[src/rtl/mc_ctrl_pkg.sv]
// Multicycle control encodings: FSM state codes, opcodes and aluop values.
// Pure definitions, no logic.
package mc_ctrl_pkg;

    typedef enum logic [3:0] {
        S_FETCH   = 4'd0,
        S_DECODE  = 4'd1,
        S_MEMADR  = 4'd2,
        S_MEMRD   = 4'd3,
        S_MEMWB   = 4'd4,
        S_MEMWR   = 4'd5,
        S_RTYPEEX = 4'd6,
        S_RTYPEWB = 4'd7,
        S_BEQEX   = 4'd8,
        S_ADDIEX  = 4'd9,
        S_IWB     = 4'd10,
        S_JEX     = 4'd11,
        S_ORIEX   = 4'd12,
        S_BNEEX   = 4'd13
    } state_t;

    localparam logic [5:0] OP_LW    = 6'b100011;
    localparam logic [5:0] OP_SW    = 6'b101011;
    localparam logic [5:0] OP_RTYPE = 6'b000000;
    localparam logic [5:0] OP_BEQ   = 6'b000100;
    localparam logic [5:0] OP_BNE   = 6'b000101;
    localparam logic [5:0] OP_ADDI  = 6'b001000;
    localparam logic [5:0] OP_ORI   = 6'b001101;
    localparam logic [5:0] OP_J     = 6'b000010;

    localparam logic [1:0] ALUOP_ADD   = 2'b00;
    localparam logic [1:0] ALUOP_SUB   = 2'b01;
    localparam logic [1:0] ALUOP_FUNCT = 2'b10;
    localparam logic [1:0] ALUOP_OR    = 2'b11;

endpackage

[src/rtl/mc_maindec.sv]
// Multicycle main control FSM: Moore datapath controls per state, 3-5 cycles per instruction.
// Memory phases (FETCH, MEMRD, MEMWR) stall in place until memready; writes are masked during reset.
module mc_maindec
    import mc_ctrl_pkg::*;
(
    input  logic       clk,
    input  logic       reset,
    input  logic [5:0] op,
    input  logic       zero,
    input  logic       memready,
    output logic       iord,
    output logic       memwrite,
    output logic       irwrite,
    output logic       regdst,
    output logic       memtoreg,
    output logic       regwrite,
    output logic       alusrca,
    output logic [1:0] alusrcb,
    output logic       immzext,
    output logic [1:0] pcsrc,
    output logic [1:0] aluop,
    output logic       pcen,
    output logic       illegal
);

    state_t state_q, state_d;
    logic   pcwrite, beq, bne;

    always_ff @(posedge clk) begin
        if (reset) begin
            state_q <= S_FETCH;
        end else begin
            state_q <= state_d;
        end
    end

    always_comb begin
        state_d = S_FETCH;
        case (state_q)
            S_FETCH:  state_d = memready ? S_DECODE : S_FETCH;
            S_DECODE: begin
                case (op)
                    OP_LW, OP_SW: state_d = S_MEMADR;
                    OP_RTYPE:     state_d = S_RTYPEEX;
                    OP_BEQ:       state_d = S_BEQEX;
                    OP_BNE:       state_d = S_BNEEX;
                    OP_ADDI:      state_d = S_ADDIEX;
                    OP_ORI:       state_d = S_ORIEX;
                    OP_J:         state_d = S_JEX;
                    default:      state_d = S_FETCH;
                endcase
            end
            S_MEMADR:  state_d = (op == OP_SW) ? S_MEMWR : S_MEMRD;
            S_MEMRD:   state_d = memready ? S_MEMWB : S_MEMRD;
            S_MEMWR:   state_d = memready ? S_FETCH : S_MEMWR;
            S_RTYPEEX: state_d = S_RTYPEWB;
            S_ADDIEX:  state_d = S_IWB;
            S_ORIEX:   state_d = S_IWB;
            default:   state_d = S_FETCH;
        endcase
    end

    always_comb begin
        iord     = 1'b0;
        memwrite = 1'b0;
        irwrite  = 1'b0;
        regdst   = 1'b0;
        memtoreg = 1'b0;
        regwrite = 1'b0;
        alusrca  = 1'b0;
        alusrcb  = 2'b00;
        immzext  = 1'b0;
        pcsrc    = 2'b00;
        aluop    = ALUOP_ADD;
        pcwrite  = 1'b0;
        beq      = 1'b0;
        bne      = 1'b0;
        illegal  = 1'b0;
        case (state_q)
            S_FETCH: begin
                alusrcb = 2'b01;
                irwrite = memready;
                pcwrite = memready;
            end
            S_DECODE: begin
                alusrcb = 2'b11;
                case (op)
                    OP_LW, OP_SW, OP_RTYPE, OP_BEQ,
                    OP_BNE, OP_ADDI, OP_ORI, OP_J: illegal = 1'b0;
                    default:                       illegal = 1'b1;
                endcase
            end
            S_MEMADR: begin
                alusrca = 1'b1;
                alusrcb = 2'b10;
            end
            S_MEMRD: iord = 1'b1;
            S_MEMWB: begin
                memtoreg = 1'b1;
                regwrite = 1'b1;
            end
            S_MEMWR: begin
                iord     = 1'b1;
                memwrite = 1'b1;
            end
            S_RTYPEEX: begin
                alusrca = 1'b1;
                aluop   = ALUOP_FUNCT;
            end
            S_RTYPEWB: begin
                regdst   = 1'b1;
                regwrite = 1'b1;
            end
            S_BEQEX, S_BNEEX: begin
                alusrca = 1'b1;
                aluop   = ALUOP_SUB;
                pcsrc   = 2'b01;
                beq     = (state_q == S_BEQEX);
                bne     = (state_q == S_BNEEX);
            end
            S_ADDIEX: begin
                alusrca = 1'b1;
                alusrcb = 2'b10;
            end
            S_ORIEX: begin
                alusrca = 1'b1;
                alusrcb = 2'b10;
                immzext = 1'b1;
                aluop   = ALUOP_OR;
            end
            S_IWB: regwrite = 1'b1;
            S_JEX: begin
                pcsrc   = 2'b10;
                pcwrite = 1'b1;
            end
            default: ;
        endcase

        pcen = pcwrite | (beq & zero) | (bne & ~zero);

        // Reset cycle must not commit any architectural update.
        if (reset) begin
            irwrite  = 1'b0;
            pcen     = 1'b0;
            regwrite = 1'b0;
            memwrite = 1'b0;
            illegal  = 1'b0;
        end
    end

endmodule

[config.mk]
export PLATFORM = asap7
export DESIGN_NAME = mc_maindec
export DESIGN_NICKNAME = d
export VERILOG_FILES = /design/src/rtl/mc_ctrl_pkg.sv /design/src/rtl/mc_maindec.sv
export SDC_FILE = /design/constraint.sdc
export NUM_CORES = 1
export LEC_CHECK = 0
export ABC_CLOCK_PERIOD_IN_PS = 450
export CAP_MARGIN = 20
export CORE_MARGIN = 1
export CORE_UTILIZATION = 28
export CORNER = BC
export DETAILED_ROUTE_END_ITERATION = 12
export DONT_BUFFER_PORTS = 1
export SETUP_SLACK_MARGIN = 40.0
export SYNTH_ARGS = -nofsm -noshare
export SYNTH_HDL_FRONTEND = slang
export SYNTH_SLANG_ARGS = --single-unit
[constraint.sdc]
# times in ps, capacitances in fF
create_clock -name clk -period 450 [get_ports clk]
set_input_delay 67.5 -clock clk [delete_from_list [all_inputs] [get_ports clk]]
set_output_delay 67.5 -clock clk [all_outputs]
set_load 1 [all_outputs]
After elaboration in Yosys (flattened, before gate mapping):

Cells that the tools add are included.

* bitwise operators: 5
* reduce and logical (&&, ||, !) cells: 10
* equality and inequality tests: 20
* mux-type cells: 27

Operators by type and width (count)
* 4-bit one-hot mux with 7 select lines: 2
* 4-bit == test (second input constant): 6
* 1-bit 2-to-1 mux: 18
* 4-bit by 3-bit == test with 1-bit output (second input constant): 4
* 6-bit by 3-bit == test with 1-bit output (second input constant): 2
* 6-bit by 4-bit == test with 1-bit output (second input constant): 2
* 6-bit == test (second input constant): 2
* 2-bit one-hot mux with 3 select lines: 2
* 3-bit 2-to-1 mux: 3
* 4-bit by 2-bit == test with 1-bit output (second input constant): 2
* 2-bit OR reduction: 4
* 8-bit OR reduction: 1
* 6-bit by 2-bit == test with 1-bit output (second input constant): 1
* 6-bit logical NOT: 1
* 3-bit OR reduction: 2
* 6-bit OR reduction: 1
* 4-bit by 1-bit == test with 1-bit output (second input constant): 1
* 4-bit logical NOT: 1
* 2-bit one-hot mux with 2 select lines: 1
* 1-bit AND: 2
* 1-bit bitwise OR: 2
* 1-bit one-hot mux with 2 select lines: 1
* 1-bit NOT: 1

* output and inout port bits: 16
* logic and storage cells: 63
* bits in registers: 4

Longest topological paths before layout:

Gate-level depths: netlist (run 1).

* depth after elaboration: 7
* depth in mapped cells: 6
* depth with buffers taken out: 5

Worst setup path after synthesis (run 1):

No wires, ideal clock.

* path kind: input to output
* from: in op[1]
* to: out illegal
* slack: 231.7 ps
* data arrival time: 150.8 ps
* stages: 5
* data required time: 382.5 ps
* cell sequence: BUFx6f -> XNOR2x2 -> NOR3x1 -> OAI21x1 -> AND4x1

* cells in the longest elaborated chain, start to end: 5
* elaborated cells between the ends (all ways): 12

RTL lines
* from (decl): RTL line mc_maindec.sv:8 `input logic [5:0] op,`
* 6-bit == test (tied with other cells): RTL line mc_maindec.sv:87 `case (op)`
* 8-bit OR reduction *: RTL line mc_maindec.sv:87
* 1-bit 2-to-1 mux *: RTL line mc_maindec.sv:87
* 1-bit 2-to-1 mux *: RTL line mc_maindec.sv:79 `case (state_q)`
* 1-bit 2-to-1 mux *: RTL line mc_maindec.sv:142 `if (reset) begin`
* to (decl): RTL line mc_maindec.sv:23 `output logic illegal`

Mark *: on every way between the ends. The rest lies on a longest branch, timed or not.

Worst setup path after layout (run 1):

* from: reg state_q[2]
* to: out regwrite

* cells in the longest elaborated chain, start to end: 4
* elaborated cells between the ends (all ways): 6

RTL lines
* from (decl): RTL line mc_maindec.sv:26 `state_t state_q, state_d;`
* from (signal assigned): RTL line mc_maindec.sv:33 `state_q <= state_d;`
* 4-bit == test / 4-bit by 3-bit == test with 1-bit output (equally long branches): RTL line mc_maindec.sv:79
* 3-bit OR reduction (no line) *
* 1-bit 2-to-1 mux *: RTL line mc_maindec.sv:79
* 1-bit 2-to-1 mux *: RTL line mc_maindec.sv:142
* to (decl): RTL line mc_maindec.sv:16 `output logic regwrite,`

Marks and branches as above.

==> flow_summary.json, run 1 <==
{
  "status": "finished clean",
  "synth_nets": 113,
  "reg2reg_to": "state_q[3]",
  "cts.sinks": 4,
  "syn_area_per_cell_um2": 0.105,
  "cts-resized-gates": 0,
  "r2r_start": "state_q[0]",
  "final_layout_size_suffix_gt1_share_pct": 40.6,
  "p_switching_mw": 0.0173,
  "setup_viol": 0,
  "irDropWorstVdd_mv": 1.01,
  "critPathLaunch": "state_q[2]",
  "holdWs_ps": 69.5,
  "layout_commonest_cell": "AND3x1",
  "min_path_cells": 3,
  "worstMarginPinSlew_ps": 115,
  "htreeDepth": 1,
  "p_seq_share_pct": 35.8,
  "setup_tns_ps": 0,
  "wire_per_inst_um": 1.64,
  "cts_setup_buffers": 0,
  "final_cell_mix": "AND3x1, AND2x2, AO21x1",
  "nNetsFinal": 108,
  "grt_pass1_vias": 828,
  "insertion_delay_ps": 25,
  "final_hold_viol_count": 0,
  "critPathKind": "reg2out",
  "cts-buffers-inserted": 3,
  "grt_pass1_wl_um": 357,
  "io_pins": 26,
  "power_leakage_nw": 7.67,
  "synth_cells": 103,
  "slowest_delay_ps": 77,
  "power_density_mw_per_mm2": 4630,
  "diodes": 0,
  "max_freq_ghz": 3.77,
  "ff2ff_setup_slack_ps": 255,
  "start_util_pct": 29.7,
  "crit_path_top_delay_cell": "DFFHQNx1",
  "fp.dieW_um": 8.22,
  "cts_buffer_depth": 2,
  "root_buffer": "BUFx2",
  "firstDrtPassIters": 2,
  "crit_path_max_fanout": 17,
  "multiInputGateArea_um2": 8.14,
  "drt_iter0_drc": 39,
  "r2r_cells": 5,
  "ys_seq_area_share_pct": 10.8,
  "cts-hold-fix-buffers": 0,
  "drv_cap": 0,
  "largestRegisters": "state_q x4",
  "pwr-share-comb_pct": 37.0,
  "fp.dieH_um": 8.22,
  "routabilityCongestion": 0.478,
  "internal_power_mw": 0.0352,
  "crit_chain": "INVx2, AND2x2, AO21x1, AO21x1, AND2x2",
  "relSlewSlack_pct": 64.1,
  "crit_arrival_ps": 198,
  "cts_tree": "built",
  "clkTransAtPathRegs_ps": 7,
  "viasPerCell": 6.41,
  "path_buf_inv": 1,
  "crit_family": "flip-flops",
  "area_growth_pct": 4.43,
  "syn-cell-area_um2": 10.8,
  "core_um2": 36.6,
  "largest_reg_flops": 4,
  "startpoint_type": "flop",
  "fin_skew_ps": 1.02,
  "ff_latch_area_um2": 1.17,
  "drc": 0,
  "ys_warn_count": 1,
  "rows": 22,
  "min_to": "state_q[2]",
  "rsz0062_at_grt": "no",
  "grt_max_degree": 20,
  "drv_slew": 0,
  "ys_seq_elements": 4,
  "min_period_over_period_pct": 58.9,
  "ant_nets": 0,
  "fin_crit_ps": 265,
  "route.vias.total": 897,
  "dp_hpwl_um": 176,
  "gr-total-overflow": 0,
  "dieArea_um2": 67.6,
  "worstHoldPathType": "in2reg",
  "ys_types": 30,
  "required_ps": 383,
  "switching_share_pct": 33.0,
  "n_fill_cell": 177,
  "numPortBuffers": 0,
  "end_kind": "primary output",
  "track_usage_pct": 4.24,
  "wirelength_um": 230,
  "clockPowerShare_pct": 27.2,
  "hp-start": "op[1]",
  "regMostFlops": "state_q"
}
cell families (layout without fill, tap and decap cells):
kind of cell / Yosys count / after routing / synth area share (%)
buffers and inverters: 19 / 12 / 14.2
XOR/XNOR: 2 / 2 / 2.96
flip-flops: 4 / 4 / 10.8
AND/OR/NAND/NOR: 48 / 48 / 42.6
adder cells (fa/ha/maj): 1 / 1 / 1.21
AO/OA/AOI/OAI: 29 / 29 / 28.2
metal layers:
| layer | vias up | GRT usage, % | routed length (um) |
|---|---|---|---|
| M1 | 353 | - | - |
| M2 | 461 | 8.41 | 82 |
| M3 | 70 | 7.86 | 102 |
| M4 | 13 | 1.72 | 30 |
| M5 | 0 | 3.03 | 15 |
| M6 | 0 | 0 | 0 |
| M7 | - | 0 | 0 |
worst min-delay path: stages:
cell and delay (ps):
AOI21x1 4, AO32x1 17, OA21x2 16
area by class of cell:
class | instances | area share (%)
Multi-Input combinational cell | 80 | 71.8
Tap cell | 44 | 11.3
Sequential cell | 4 | 10.3
Inverter | 9 | 4.63
Clock buffer | 3 | 1.93
worst max-delay path by stage:
stage                     endpoint  slack [ps]  cells after the start
final                     regwrite         185                      5
after floorplan            illegal         232                      5
after global routing      regwrite         179                      5
after global placement    regwrite         215                      5
after CTS                 regwrite         186                      5
after detailed placement  regwrite         214                      5
cell usage after synthesis:
cell type	number	area share, %
NOR2x1	4	3.2
AO33x2	1	1.3
OR4x1	1	0.94
AO21x1	11	8.9
INVx2	2	1.1
MAJx2	1	1.2
NOR3x1	1	1.5
OA21x2	6	5.6
AOI211x1	1	1.6
AO32x1	2	2.2
BUFx2	6	4.0
NAND2x1	2	1.6
NOR2x2	1	1.3
AOI21x1	1	1.1
DFFHQNx1	4	11
INVx5	1	0.94
XNOR2x2	2	3.0
OAI21x1	1	1.1
AND3x1	12	9.7
INVx1	5	2.0
AND2x4	2	2.7
AND2x2	11	8.9
OA211x2	6	6.5
BUFx6f	4	5.4
AND4x1	4	3.8
AND5x1	1	1.1
INVx4	1	0.81
OR2x2	2	1.6
NAND3x1	1	1.5
OR3x1	6	4.8
power by group through the flow:
stage,Combinational (mW),Sequential (mW),Clock (mW)
after floorplan,0.0252,0.0154,0
after global placement,0.0193,0.0190,0
after detailed placement,0.0195,0.0191,0
after CTS,0.0195,0.0188,0.0145
after global routing,0.0203,0.0190,0.0153
final,0.0194,0.0188,0.0143
through the flow:
stage / utilization, % / cells / setup WS (ps) / power, mW / cell area [um2]
CTS: 31.0 / 140 / 186 / 0.0528 / 11.3
global placement: 30.4 / 137 / 215 / 0.0384 / 11.1
global route: 31.0 / 140 / 179 / 0.0545 / 11.3
finish: 31.0 / 140 / 185 / 0.0525 / 11.3
detailed placement: 30.4 / 137 / 214 / 0.0386 / 11.1
floorplan: - / 103 / 232 / 0.0407 / 10.8
Power figures use the tool's default switching activity.
==> inputs of run 2 (changes only) <==
--- a/config.mk
+++ b/config.mk
@@ -5,7 +5,7 @@
 export SDC_FILE = /design/constraint.sdc
 export NUM_CORES = 1
 export LEC_CHECK = 0
-export ABC_CLOCK_PERIOD_IN_PS = 450
+export ABC_CLOCK_PERIOD_IN_PS = 255
 export CAP_MARGIN = 20
 export CORE_MARGIN = 1
 export CORE_UTILIZATION = 28
==> constraint.sdc (replaced) <==
# times in ps, capacitances in fF
create_clock -name clk -period 255 [get_ports clk]
set_input_delay 38.25 -clock clk [delete_from_list [all_inputs] [get_ports clk]]
set_output_delay 38.25 -clock clk [all_outputs]
set_load 1 [all_outputs]
==> flow_summary.json, run 2 (synthesis gave the netlist of run 1 again) <==
{
  "use_m4_pct": 1.97,
  "dp_cells": 141,
  "grt_pass1_vias": 822,
  "cts-buffers-inserted": 3,
  "cts.sinks": 4,
  "crit_path_max_fanout": 12,
  "dp_hpwl_um": 185,
  "relSlewSlack_pct": 84.0,
  "holdWs_ps": 41.9,
  "largest_reg_flops": 4,
  "wl_m3_um": 108,
  "insertion_delay_ps": 25,
  "fp.dieH_um": 8.22,
  "drt-m2-wl_um": 91,
  "required_ps": 217,
  "cts_buffer_depth": 2,
  "wire_per_inst_um": 1.69,
  "track_usage_pct": 4.49,
  "ff2ff_setup_slack_ps": 88,
  "stdcell_count": 144,
  "internal_power_mw": 0.0630,
  "m2_usage_pct": 10.6,
  "irDropWorstVdd_mv": 2.11,
  "final_hold_viol_count": 0,
  "nNetsFinal": 112,
  "grt.busiest_layer": "M2",
  "drc": 0,
  "wirelength_um": 243,
  "switching_share_pct": 33.0,
  "p_switching_mw": 0.0310,
  "fp.dieW_um": 8.22,
  "rows": 22,
  "fin_area_um2": 11.7,
  "final_util_pct": 32.0,
  "numPortBuffers": 0,
  "grtUsagem3_pct": 7.96,
  "wl_m4_um": 32,
  "placedInstanceArea_um2": 11.5,
  "htreeDepth": 1,
  "setup_viol": 0,
  "diodes": 0,
  "worstHoldPathType": "in2reg",
  "largestRegisters": "state_q x4",
  "core_um2": 36.6,
  "regMostFlops": "state_q",
  "cts_tree": "built",
  "drv_cap": 0,
  "drt_iter0_drc": 35,
  "clockPowerShare_pct": 26.5,
  "fin_skew_ps": 0.941,
  "total_power_mw": 0.0941,
  "area_growth_pct": 7.92,
  "crit_arrival_ps": 169,
  "firstDrtPassIters": 2,
  "startpoint_type": "flop",
  "routabilityCongestion": 0.488,
  "min_period_over_period_pct": 81.3,
  "status": "finished clean",
  "final_layout_size_suffix_gt1_share_pct": 45.0,
  "max_freq_ghz": 4.83,
  "route.vias.total": 929,
  "grt_max_degree": 20,
  "pwr-share-comb_pct": 43.7,
  "final_cell_mix": "AND3x1, AND2x2, AO21x1",
  "p_seq_share_pct": 29.8,
  "io_pins": 26,
  "dp_slack_ps": 70.6,
  "worstMarginPinSlew_ps": 51.1,
  "fin_crit_ps": 207,
  "viasPerCell": 6.45,
  "start_util_pct": 29.7,
  "layout_commonest_cell": "AND3x1",
  "rsz0062_at_grt": "no",
  "power_density_mw_per_mm2": 8030,
  "critPathKind": "reg2out",
  "power_leakage_nw": 8.30,
  "setup_ws_ps": 47.8,
  "ant_nets": 0,
  "root_buffer": "BUFx2",
  "end_kind": "primary output",
  "setup_tns_ps": 0,
  "drv_slew": 0,
  "grt_pass1_wl_um": 388,
  "clkTransAtPathRegs_ps": 7,
  "dieArea_um2": 67.6,
  "gr-total-overflow": 0
}
-- run 2: changes by cell type in the layout (fill, tap and decap cells not counted) --
cell / delta
DFFHQNx2: +2
DFFHQNx1: -2
BUFx3: +4
-- run 2: power groups by stage --
stage / Combinational (mW) / Sequential [mW] / Clock, mW
6_report: 0.0411 / 0.0280 / 0.0249
3_3_place_gp: 0.0408 / 0.0283 / 0
3_5_place_dp: 0.0412 / 0.0283 / 0
2_1_floorplan: 0.0445 / 0.0272 / 0
4_1_cts: 0.0413 / 0.0278 / 0.0254
5_1_grt: 0.0429 / 0.0281 / 0.0270
-- run 2: area by class of cell --
cell class                      count  area, um2
Inverter                            9      0.525
Sequential cell                     4       1.20
Clock buffer                        3      0.219
Timing Repair Buffer                4      0.350
Tap cell                           44       1.28
Multi-Input combinational cell     80       8.14
Fill cell                         184       24.9
-- run 2: routing by layer --
layer  up-vias  share of wire, %
M1         361                 -
M2         478                37
M3          76                44
M4          14                13
M5           0               4.1
M6           0                 0
M7           -                 0
-- run 2: worst paths after layout --
check	cells past startpoint	end	from
worst min-delay path	3	state_q[2]	op[1]
worst max-delay path	5	regwrite	state_q[3]
worst min register to register	1	state_q[3]	state_q[1]
worst max register to register	6	state_q[3]	state_q[0]
-- run 2: critical path, cell delays in order, from the launching register on --
cell      delay (ps)
DFFHQNx1          49
BUFx3             27
AND2x2            22
AO21x1            15
AO21x1            14
AND2x2            14
-- run 2: timing repair --
action / 4_1_cts / 5_1_grt
setup buffers: 0 / 0
hold buffers: 0 / 0
gates resized for setup: 0 / 2
endpoints found under the setup margin: 0 / 3
